===== src/rtl/xdma_meta_mgr.sv =====
// Tracks one outstanding XDMA write request: latches its ID and length, counts completed beats, and flags done.
// Optional macro XDMA_META_MGR_BEAT_CNT_EN adds beat_cnt_o and abort_o.
module xdma_meta_mgr #(
    parameter int ID_W  = 8,
    parameter int LEN_W = 16
) (
    input  logic                  clk_i,
    input  logic                  rst_i,
    input  logic [ID_W+LEN_W-1:0] write_req_meta_i,
    input  logic                  write_req_busy_i,
    input  logic                  write_happening_i,
    output logic                  write_req_done_o,
    output logic [ID_W-1:0]       cur_dma_id_o
`ifdef XDMA_META_MGR_BEAT_CNT_EN
    ,
    output logic [LEN_W-1:0]      beat_cnt_o,
    output logic                  abort_o
`endif
);

    typedef enum logic [1:0] {
        S_IDLE   = 2'd0,
        S_ACTIVE = 2'd1,
        S_DONE   = 2'd2
    } state_t;

    state_t             state_q, state_d;
    logic [LEN_W-1:0]   cnt_q, cnt_d;
    logic [LEN_W-1:0]   len_q, len_d;
    logic [ID_W-1:0]    id_q, id_d;
    logic               done_q, done_d;
    logic [LEN_W-1:0]   cnt_inc;
    logic [ID_W-1:0]    meta_id;
    logic [LEN_W-1:0]   meta_len;
`ifdef XDMA_META_MGR_BEAT_CNT_EN
    logic               abort_q, abort_d;
`endif

    assign meta_id  = write_req_meta_i[ID_W+LEN_W-1:LEN_W];
    assign meta_len = write_req_meta_i[LEN_W-1:0];
    assign cnt_inc  = cnt_q + LEN_W'(1);

    always_comb begin
        state_d = state_q;
        cnt_d   = cnt_q;
        len_d   = len_q;
        id_d    = id_q;
`ifdef XDMA_META_MGR_BEAT_CNT_EN
        abort_d = 1'b0;
`endif
        case (state_q)
            S_IDLE: begin
                if (write_req_busy_i) begin
                    id_d    = meta_id;
                    len_d   = meta_len;
                    cnt_d   = '0;
                    state_d = (meta_len == '0) ? S_DONE : S_ACTIVE;
                end
            end
            S_ACTIVE: begin
                // A busy drop wins over a coincident beat strobe: the request is gone.
                if (!write_req_busy_i) begin
                    state_d = S_IDLE;
`ifdef XDMA_META_MGR_BEAT_CNT_EN
                    abort_d = 1'b1;
`endif
                end else if (write_happening_i) begin
                    cnt_d = cnt_inc;
                    if (cnt_inc == len_q) begin
                        state_d = S_DONE;
                    end
                end
            end
            S_DONE: begin
                if (!write_req_busy_i) begin
                    state_d = S_IDLE;
                end
            end
            default: state_d = S_IDLE;
        endcase
        done_d = (state_d == S_DONE);
    end

    always_ff @(posedge clk_i or posedge rst_i) begin
        if (rst_i) begin
            state_q <= S_IDLE;
            cnt_q   <= '0;
            len_q   <= '0;
            id_q    <= '0;
            done_q  <= 1'b0;
`ifdef XDMA_META_MGR_BEAT_CNT_EN
            abort_q <= 1'b0;
`endif
        end else begin
            state_q <= state_d;
            cnt_q   <= cnt_d;
            len_q   <= len_d;
            id_q    <= id_d;
            done_q  <= done_d;
`ifdef XDMA_META_MGR_BEAT_CNT_EN
            abort_q <= abort_d;
`endif
        end
    end

    assign write_req_done_o = done_q;
    assign cur_dma_id_o     = id_q;
`ifdef XDMA_META_MGR_BEAT_CNT_EN
    assign beat_cnt_o       = cnt_q;
    assign abort_o          = abort_q;
`endif

endmodule


===== config.mk =====
export PLATFORM = asap7
export DESIGN_NAME = xdma_meta_mgr
export DESIGN_NICKNAME = d
export VERILOG_FILES = /design/src/rtl/xdma_meta_mgr.sv
export SDC_FILE = /design/constraint.sdc
export NUM_CORES = 1
export LEC_CHECK = 0
export BUFFER_PORTS_ARGS = -buffer_cell BUFx3_ASAP7_75t_R
export CAP_MARGIN = 10
export CELL_PAD_IN_SITES_DETAIL_PLACEMENT = 0
export CELL_PAD_IN_SITES_GLOBAL_PLACEMENT = 1
export CORE_MARGIN = 1.2
export CORE_UTILIZATION = 47
export CORNER = BC
export DETAILED_ROUTE_END_ITERATION = 8
export PLACE_DENSITY_LB_ADDON = 0.1
export SYNTH_ARGS = -nofsm -noshare
export SYNTH_HDL_FRONTEND = slang
export SYNTH_SLANG_ARGS = --single-unit

===== constraint.sdc =====
# times in ps, capacitances in fF
create_clock -name clk_i -period 320 [get_ports clk_i]
set_clock_uncertainty 5 [all_clocks]
set_input_delay 64 -clock clk_i [delete_from_list [all_inputs] [get_ports clk_i]]
set_output_delay 64 -clock clk_i [all_outputs]
set_load 2 [all_outputs]

== Word-level counts from Yosys, hierarchy flattened ==
Index checks and enable logic that the tools add are counted.
Widths: inputs -> output; s select.

* Output and inout bits: 9
* Flip-flop bits (word level): 43

* Reduce and logical (&&, ||, !) cells: 5
* Equal/unequal tests: 7
* Muxes and demuxes: 11
* $add $sub $neg: 1

{| class="wikitable"
|+ Operators by type and width
! operator !! number
|-
| $mux 16 || 3
|-
| $pmux 16 s2 || 1
|-
| $add 16x1->16 const B || 1
|-
| $eq 16x16->1 || 1
|-
| $logic_not 16->1 || 1
|-
| $mux 2 || 6
|-
| $ne 2x2->1 const B || 3
|-
| $pmux 2 s3 || 1
|-
| $eq 2x2->1 const B || 2
|-
| $reduce_and 4->1 || 1
|-
| $eq 2x1->1 const B || 1
|-
| $logic_not 2->1 || 1
|-
| $reduce_and 2->1 || 1
|-
| $reduce_bool 2->1 || 1
|}

== Depth between registers and ports, before layout ==
Gate-level depths: netlist of the first run.

* Word-level depth: 7
* Gate-level depth with buffers: 8
* Gate-level depth less buffers: 6

== Worst setup path before layout of the first run ==
Ideal clock, no wire load.

* Kind: register -> register
* Start point: register cnt_q[1]
* End point: register state_q[0]
* Stages on the path, launching flop included: 9
* Buffers on the path: 2
* Library setup time: 5.7 ps
* Path slack: 74.3 ps
* Arrival time: 235.0 ps
* Required time: 309.3 ps
* Cells stage by stage: DFFASRHQNx1 -> OR4x1 -> BUFx6f -> OR2x2 -> BUFx6f -> XNOR2x1 -> OR5x1 -> OR5x1 -> AO32x1

* Word-level cells in the longest chain between the ends: 6

{| class="wikitable"
|+ RTL lines
! item !! line !! text
|-
| from (decl) || 28 || <nowiki>logic [LEN_W-1:0] cnt_q, cnt_d;</nowiki>
|-
| from (signal assigned) || 96 || <nowiki>cnt_q <= cnt_d;</nowiki>
|-
| $add 16x1->16 || 41 || <nowiki>assign cnt_inc = cnt_q + LEN_W'(1);</nowiki>
|-
| $eq 16x16->1 || 69 || <nowiki>if (cnt_inc == len_q) begin</nowiki>
|-
| $mux 2 || 69 ||
|-
| $mux 2 || 67 || <nowiki>end else if (write_happening_i) begin</nowiki>
|-
| $mux 2 || 62 || <nowiki>if (!write_req_busy_i) begin</nowiki>
|-
| $pmux 2 s3 || 51 || <nowiki>case (state_q)</nowiki>
|-
| via state_d[0] || 27 || <nowiki>state_t state_q, state_d;</nowiki>
|-
| to (signal assigned) || 95 || <nowiki>state_q <= state_d;</nowiki>
|-
| to (decl) || 27 ||
|}

The timed path passes the listed nets, and every way through them passes these cells.
A chain may end at the register's enable or synchronous reset.

== Final worst setup path of the first run ==
Same ends and word-level chain as after synthesis.

==> flow_metrics.env, run 1 <==
export IMPL_multi_input_comb_area_sq_um=17.8
export IMPL_maxSlewViolCount=0
export IMPL_synth_compound_area_share_pct=22.4
export IMPL_cts_resized=0
export IMPL_drt_iter0_drc=63
export IMPL_grt_pass1_vias=2250
export IMPL_synth_cell_type_count=29
export IMPL_hpwl_microns=509
export IMPL_route_detailed_drc=0
export IMPL_syn_area_sq_um=35.8
export IMPL_finalSetupTns_ps=0
export IMPL_cts_hold_fix_buffers=0
export IMPL_synth_comb_area_leader="compound AO/OA/AOI/OAI gates"
export IMPL_required_ps=356
export IMPL_first_pass_iters=3
export IMPL_worst_slew_pin_slew_ps=110
export IMPL_hp_start="write_req_meta_i[18]"
export IMPL_drive_gt1_share_pct=33.4
export IMPL_arrival_ps=308
export IMPL_yosys_area_share_simple_pct=17.8
export IMPL_leakagePower_uw=0.0208
export IMPL_cts_setup_buffers=0
export IMPL_place_ws_ps=52.8
export IMPL_diodes=0
export IMPL_crit_fanout=8
export IMPL_period_needed_ps=272
export IMPL_nFillCells=416
export IMPL_die_y_microns=11.1
export IMPL_start_util_pct=49.5
export IMPL_path_clk_slew_ps=32
export IMPL_wl_per_cell_microns=1.83
export IMPL_ys_ff_latch=42
export IMPL_synth_xor_area_share_pct=9.53
export IMPL_layout_nets=344
export IMPL_rr_worst_depth=6
export IMPL_vias=2524
export IMPL_htree_levels=2
export IMPL_powerDensity_nw_per_um2=12200
export IMPL_peakVddDrop_uv=2820
export IMPL_cts_buffer_depth=2
export IMPL_worstHoldPathCells=2
export IMPL_power_switching_share_pct=35.6
export IMPL_power_frac_clock_pct=19.6
export IMPL_status="finished, final reports clean"
export IMPL_areaGrowthSynthToFinish_pct=18.2
export IMPL_slew_headroom_pct=65.5
export IMPL_vias_per_cell=6.66
export IMPL_min_path_type="in -> reg"
export IMPL_reg2reg_slack_ps=48
export IMPL_root_buffer="BUFx2"
export IMPL_fin_crit_sh_pct=84.9
export IMPL_max_clock_freq_mhz=3680
export IMPL_critPathKind="reg -> reg"
export IMPL_finalWirelength_microns=693
export IMPL_synth_cells=242
export IMPL_drv_cap=0
export IMPL_grt_max_degree=43
export IMPL_io_pins=37
export IMPL_synthAdderAreaFrac_pct=0
export IMPL_hold_viol=0
export IMPL_ys_seq_area_share_pct=44.5
export IMPL_seqPwrFrac_pct=44.3
export IMPL_rr_endpoint="state_q[0]"
export IMPL_seq_area_sq_um=15.9
export IMPL_utilization_pct=58.5
export IMPL_grt_first_pass_wirelength_microns=1100
export IMPL_end_kind="register"
export IMPL_final_cells=379
export IMPL_final_setup_viol_count=0
export IMPL_port_buffers=36
export IMPL_avgSynthCellArea_sq_um=0.148
export IMPL_yosys_warnings=1
export IMPL_rows=31
export IMPL_cts_tree="done"
export IMPL_grt_ovfl_total=0
export IMPL_postRouteAntennaNets=0
export IMPL_pwr_share_comb_pct=36.0
export IMPL_grt_usage_pct=6.90
export IMPL_numClockSinks=42
export IMPL_die_area_sq_um=124
export IMPL_critical_path_reg2reg_startpoint="cnt_q[1]"
export IMPL_die_w_microns=11.1
export IMPL_gp_congestion=0.552
export IMPL_core_area_sq_um=72.3
export IMPL_insertion_delay_ps=42
export IMPL_final_cell_mix="DFFASRHQNx1, TIEHIx1, BUFx3"
export IMPL_dp_cells=371
export IMPL_rsz0062_at_grt="false"
export IMPL_cts_buffers=5
export IMPL_p_switching_uw=184
export IMPL_hold_end="cur_dma_id_o[2]"
export IMPL_p_int_uw=333
export IMPL_fin_ws_ps=48.3
export IMPL_start_kind="register"
==> flip-flops by register name, indices dropped and copies added (netlist names) <==
signal	flops
state_q	1
write_req_done_o	1
len_q	16
cur_dma_id_o	8
cnt_q	16
==> cells in the mapped netlist, drive strengths merged <==
master	instances	area [sq um]
OAI21	10	1.17
OR3	14	1.22
AO32	6	0.700
AND2	4	0.350
AND3	5	0.437
NAND3	1	0.160
TIEHI	1	0.0437
AND4	1	0.102
DFFASRHQN	42	15.9
AOI211	1	0.175
OR4	7	0.714
AOI21	3	0.350
AO211	1	0.233
OR2	4	0.350
OAI22	3	0.437
OR5	5	0.598
AO21	19	1.66
XOR2	7	1.12
BUF	13	1.11
AO22	1	0.131
OA21	31	3.16
NOR2	2	0.175
INV	21	0.919
NAND2	26	2.27
XNOR2	14	2.29
==> cell type report <==
cell class,instances,area share (%)
clock inverters,3,0.586
inverters,21,2.17
repair buffers,39,8.06
clock buffers,5,0.861
multi-input cells,165,42.1
flip-flops and latches,42,37.6
well taps,62,4.27
tie cells,42,4.34
==> power groups by stage <==
| stage | sequential, uW | clock [uW] | combinational [uW] |
|---|---|---|---|
| 3_5_place_dp | 234 | 0 | 186 |
| 4_1_cts | 229 | 103 | 187 |
| 2_1_floorplan | 227 | 0 | 156 |
| 3_3_place_gp | 234 | 0 | 186 |
| 6_report | 229 | 102 | 187 |
| 5_1_grt | 232 | 108 | 195 |
==> logic make-up after synthesis <==
| family | after synthesis |
|---|---|
| other cells | 1 |
| xor+xnor | 21 |
| buf+inv | 34 |
| compound gates | 75 |
| simple gates | 69 |
| flops | 42 |
==> metrics by stage <==
step	power [uW]	hold WS, ps	area, sq um
floorplan	382	39.6	37.6
global placement	420	42.1	41.7
detailed placement	420	42.6	41.7
CTS	519	27.1	42.3
global route	534	25.5	42.3
finish	517	27.5	42.3
==> how the worst max path moves through the flow <==
stage | slack (ps) | to | from
after floorplan | 74 | state_q[0] | cnt_q[1]
after global placement | 56 | state_q[0] | cnt_q[1]
after detailed placement | 53 | state_q[0] | cnt_q[1]
after CTS | 50 | state_q[0] | cnt_q[1]
after global routing | 43 | state_q[0] | cnt_q[1]
final | 48 | state_q[0] | cnt_q[1]
==> layer usage <==
metal | global-route usage, % | wire (microns) | part of all wire [%] | vias up
M1 | - | - | - | 935
M7 | 0 | 0 | 0 | -
M3 | 11.8 | 306 | 44 | 118
M4 | 2.63 | 56 | 8.1 | 17
M5 | 1.55 | 18 | 2.6 | 0
M6 | 0 | 0 | 0 | 0
M2 | 18.1 | 312 | 45 | 1454
==> critical path: stages, from the launching register on <==
cell and delay (ps):
DFFASRHQNx1 63, OR4x1 51, OR3x1 45, XNOR2x1 21
OR3x1 21, OR5x1 38, AO32x1 25
No activity file was read; power rests on OpenSTA's default activity.
==> inputs of run 2 (changes only) <==
==> constraint.sdc (replaced) <==
# times in ps, capacitances in fF
create_clock -name clk_i -period 270 [get_ports clk_i]
set_clock_uncertainty 5 [all_clocks]
set_input_delay 54 -clock clk_i [delete_from_list [all_inputs] [get_ports clk_i]]
set_output_delay 54 -clock clk_i [all_outputs]
set_load 2 [all_outputs]
==> flow_metrics.env, run 2 (synthesis gave the netlist of run 1 again) <==
export IMPL_status="finished, final reports clean"
export IMPL_peakVddDrop_uv=3170
export IMPL_start_util_pct=49.5
export IMPL_cts_setup_buffers=0
export IMPL_max_clock_freq_mhz=3870
export IMPL_die_area_sq_um=124
export IMPL_period_needed_ps=259
export IMPL_grt_busiest_layer="M2"
export IMPL_dpl_cell_area_sq_um=42.4
export IMPL_drt_iter0_drc=97
export IMPL_path_clk_slew_ps=29
export IMPL_final_cell_mix="BUFx3, DFFASRHQNx1, TIEHIx1"
export IMPL_power_uw=613
export IMPL_required_ps=303
export IMPL_worstHoldPathCells=2
export IMPL_nFillCells=413
export IMPL_finalSetupTns_ps=0
export IMPL_crit_fanout=8
export IMPL_first_pass_iters=4
export IMPL_leakagePower_uw=0.0218
export IMPL_slew_headroom_pct=66.5
export IMPL_critical_path_reg2reg_startpoint="cnt_q[2]"
export IMPL_hold_viol=0
export IMPL_postRouteAntennaNets=0
export IMPL_root_buffer="BUFx2"
export IMPL_die_w_microns=11.1
export IMPL_multi_input_comb_area_sq_um=17.8
export IMPL_grt_max_degree=43
export IMPL_min_path_type="in -> reg"
export IMPL_worst_slew_pin_slew_ps=107
export IMPL_powerDensity_nw_per_um2=14300
export IMPL_die_y_microns=11.1
export IMPL_route_detailed_drc=0
export IMPL_rows=31
export IMPL_htree_levels=2
export IMPL_grt_usage_pct=7.06
export IMPL_areaGrowthSynthToFinish_pct=20.1
export IMPL_use_m4_pct=2.70
export IMPL_hpwl_microns=515
export IMPL_final_setup_viol_count=0
export IMPL_rsz0062_at_grt="false"
export IMPL_vias_per_cell=6.46
export IMPL_cts_resized=0
export IMPL_critPathKind="reg -> reg"
export IMPL_place_ws_ps=18.4
export IMPL_fin_crit_sh_pct=95.8
export IMPL_port_buffers=36
export IMPL_numClockSinks=42
export IMPL_drv_cap=0
export IMPL_insertion_delay_ps=41
export IMPL_diodes=0
export IMPL_core_area_sq_um=72.3
export IMPL_grt_first_pass_wirelength_microns=1110
export IMPL_rr_worst_depth=6
export IMPL_cts_buffers=5
export IMPL_hp_start="write_req_meta_i[21]"
export IMPL_whs_ps=18.3
export IMPL_design_area_sq_um=43.0
export IMPL_finalWirelength_microns=685
export IMPL_final_common_cell="BUFx3"
export IMPL_cts_tree="done"
export IMPL_layout_nets=352
export IMPL_io_pins=37
export IMPL_vias=2499
export IMPL_start_kind="register"
export IMPL_gr_usage_m2_pct=17.9
export IMPL_grt_pass1_vias=2265
export IMPL_fin_ws_ps=11.4
export IMPL_seq_area_sq_um=15.9
export IMPL_drive_gt1_share_pct=35.1
export IMPL_startpoint="cnt_q[2]"
export IMPL_maxSlewViolCount=0
export IMPL_arrival_ps=292
export IMPL_grt_ovfl_total=0
export IMPL_gp_congestion=0.566
export IMPL_end_kind="register"
export IMPL_cts_buffer_depth=2
export IMPL_wl_per_cell_microns=1.77
export IMPL_cts_hold_fix_buffers=0
export IMPL_grtUsagem3_pct=12.1
run 2: routing by layer:
| metal | share of wire, % | wire length, microns |
|---|---|---|
| M2 | 43 | 296 |
| M3 | 44 | 303 |
| M4 | 9.5 | 65 |
| M5 | 2.9 | 20 |
| M6 | 0 | 0 |
| M7 | 0 | 0 |
run 2: cell type report:
| class | count | area share (%) |
|---|---|---|
| clock buffer | 6 | 1.02 |
| clock inverter | 2 | 0.373 |
| inverter | 21 | 2.14 |
| multi-input combinational | 165 | 41.4 |
| sequential | 42 | 37.0 |
| tap | 62 | 4.20 |
| tie | 42 | 4.27 |
| timing repair buffer | 47 | 9.56 |
run 2: through the flow:
step | utilization (%) | cells
final | 59.5 | 387
after global routing | 59.5 | 387
after CTS | 59.5 | 387
after global placement | 58.6 | 379
after detailed placement | 58.6 | 379
after floorplan | - | 283
run 2: worst max-delay path: stages, from the launching register on:
cell and delay [ps]:
DFFASRHQNx1 57, OR4x1 48, OR2x2 32, XNOR2x1 18
OR5x1 29, OR5x1 39, AO32x1 25
run 2: path summary, 6_finish.rpt:
| kind | endpoint | slack, ps |
|---|---|---|
| setup / recovery | state_q[0] | 11 |
| hold / removal | cur_dma_id_o[5] | 18 |
| setup reg to reg | state_q[0] | 11 |
| hold reg to reg | cnt_q[11] | 42 |
| max in group asynchronous | len_q[7] | 198 |
| min in group asynchronous | cnt_q[2] | 31 |
run 2: power breakdown:
part | switching (uW) | internal [uW]
Clock | 79.9 | 34.5
Sequential | 31.1 | 232
Combinational | 101 | 134
==> inputs of run 3 (changes only) <==
--- a/config.mk
+++ b/config.mk
@@ -13,6 +13,7 @@
 export CORE_UTILIZATION = 47
 export CORNER = BC
 export DETAILED_ROUTE_END_ITERATION = 8
+export HOLD_SLACK_MARGIN = 15.0
 export PLACE_DENSITY_LB_ADDON = 0.1
 export SYNTH_ARGS = -nofsm -noshare
 export SYNTH_HDL_FRONTEND = slang
--- a/constraint.sdc
+++ b/constraint.sdc
@@ -3,4 +3,4 @@
 set_clock_uncertainty 5 [all_clocks]
 set_input_delay 54 -clock clk_i [delete_from_list [all_inputs] [get_ports clk_i]]
 set_output_delay 54 -clock clk_i [all_outputs]
-set_load 2 [all_outputs]
+set_load 0.5 [all_outputs]
==> flow_metrics.env, run 3 (synthesis gave the netlist of run 1 again) <==
export IMPL_status="finished, final reports clean"
export IMPL_die_w_microns=11.1
export IMPL_die_area_sq_um=124
export IMPL_p_int_uw=402
export IMPL_start_util_pct=49.5
export IMPL_critPathKind="reg -> reg"
export IMPL_die_y_microns=11.1
export IMPL_hold_viol=0
export IMPL_arrival_ps=291
export IMPL_end_kind="register"
export IMPL_rsz0062_at_grt="false"
export IMPL_drv_cap=0
export IMPL_areaGrowthSynthToFinish_pct=21.1
export IMPL_p_switching_uw=207
export IMPL_start_kind="register"
export IMPL_diodes=0
export IMPL_grt_first_pass_wirelength_microns=1110
export IMPL_final_cell_mix="BUFx3, DFFASRHQNx1, TIEHIx1"
export IMPL_gp_congestion=0.566
export IMPL_drt_iter0_drc=101
export IMPL_fin_crit_sh_pct=95.5
export IMPL_io_pins=37
export IMPL_min_path_type="in -> reg"
export IMPL_period_needed_ps=258
export IMPL_required_ps=303
export IMPL_grt_pass1_vias=2265
export IMPL_grt_max_degree=43
export IMPL_pwr_share_comb_pct=38.0
export IMPL_wl_m4_microns=63
export IMPL_vias=2516
export IMPL_seqPwrFrac_pct=43.3
export IMPL_postRouteAntennaNets=0
export IMPL_cts_resized=0
export IMPL_cts_buffer_depth=2
export IMPL_worst_slew_pin_slew_ps=109
export IMPL_nFillCells=410
export IMPL_finalSetupTns_ps=0
export IMPL_slew_headroom_pct=65.9
export IMPL_grt_usage_pct=7.06
export IMPL_final_setup_viol_count=0
export IMPL_seq_area_sq_um=15.9
export IMPL_vias_per_cell=6.42
export IMPL_cts_buffers=5
export IMPL_powerDensity_nw_per_um2=14000
export IMPL_maxSlewViolCount=0
export IMPL_dp_cells=379
export IMPL_power_frac_clock_pct=18.8
export IMPL_final_common_cell="BUFx3"
export IMPL_hpwl_microns=515
export IMPL_layout_nets=357
export IMPL_worstPathCellList="OR4x1 -> OR2x2 -> XNOR2x1 -> OR5x1 -> OR5x1 -> AO32x1"
export IMPL_final_cells=392
export IMPL_slowest_delay_ps=57
export IMPL_drive_gt1_share_pct=36.1
export IMPL_wl_m3_microns=308
export IMPL_insertion_delay_ps=41
export IMPL_wl_per_cell_microns=1.76
export IMPL_grt_ovfl_total=0
export IMPL_crit_top_cell="OR5x1"
export IMPL_root_buffer="BUFx2"
export IMPL_numClockSinks=42
export IMPL_crit_slowest_cell="DFFASRHQNx1"
export IMPL_path_buf_inv=0
export IMPL_route_detailed_drc=0
export IMPL_core_area_sq_um=72.3
export IMPL_rows=31
export IMPL_path_clk_slew_ps=29
export IMPL_finalWirelength_microns=691
export IMPL_power_switching_share_pct=34.0
export IMPL_htree_levels=2
export IMPL_max_clock_freq_mhz=3880
export IMPL_drt_m2_wl_microns=298
export IMPL_multi_input_comb_area_sq_um=17.8
export IMPL_first_pass_iters=4
export IMPL_cp_top_family="simple AND/OR/NAND/NOR gates"
export IMPL_leakagePower_uw=0.0220
export IMPL_port_buffers=36
export IMPL_crit_fanout=8
export IMPL_peakVddDrop_uv=3170
export IMPL_cts_tree="done"
run 3: cell types whose count changed in the layout (fill, tap and decap cells not counted), sizes merged:
cell | before | now
BUF | 53 | 58
run 3: layout make-up:
type,instances,area share [%]
clock buffer,6,1.01
clock inverter,2,0.370
tap,62,4.17
sequential,42,36.7
tie,42,4.24
multi-input combinational,165,41.1
timing repair buffer,52,10.3
inverter,21,2.12
run 3: worst paths after layout:
| kind | endpoint | from | slack [ps] | depth (start not counted) |
|---|---|---|---|---|
| min in group asynchronous | cnt_q[2] | rst_i | 31 | 3 |
| max | state_q[0] | cnt_q[2] | 12 | 6 |
| max in group asynchronous | len_q[1] | rst_i | 198 | 3 |
| min | len_q[12] | write_req_meta_i[12] | 19 | 2 |
| min reg2reg | cnt_q[11] | cnt_q[11] | 42 | 1 |
| max reg2reg | state_q[0] | cnt_q[2] | 12 | 6 |
run 3: what timing repair did:
item	CTS	global route
endpoints found under the setup margin	0	0
hold buffers	0	5
endpoints found under the hold margin	0	5
setup buffers	0	0
run 3: per-stage QoR:
stage	util (%)	total power [uW]	cell area, sq um	setup slack (ps)	hold slack, ps
2_1_floorplan	-	448	37.6	24.3	39.6
3_3_place_gp	58.6	497	42.4	21.5	42.2
3_5_place_dp	58.6	498	42.4	18.4	42.2
4_1_cts	59.5	610	43.0	15.7	17.7
5_1_grt	60.0	630	43.4	11.8	15.5
6_report	60.0	609	43.4	12.0	18.9
run 3: routing by layer:
layer	global-route usage (%)	vias to the layer above	part of all wire [%]
M1	-	962	-
M2	17.9	1398	43
M3	12.1	132	45
M4	2.70	24	9.1
M5	2.22	0	2.9
M6	0	0	0
M7	0	-	0
run 3: power groups by stage:
stage / clock (uW) / sequential, uW / combinational [uW]
3_5_place_dp: 0 / 269 / 229
5_1_grt: 122 / 266 / 242
3_3_place_gp: 0 / 269 / 228
4_1_cts: 117 / 263 / 230
6_report: 114 / 263 / 231
2_1_floorplan: 0 / 269 / 179
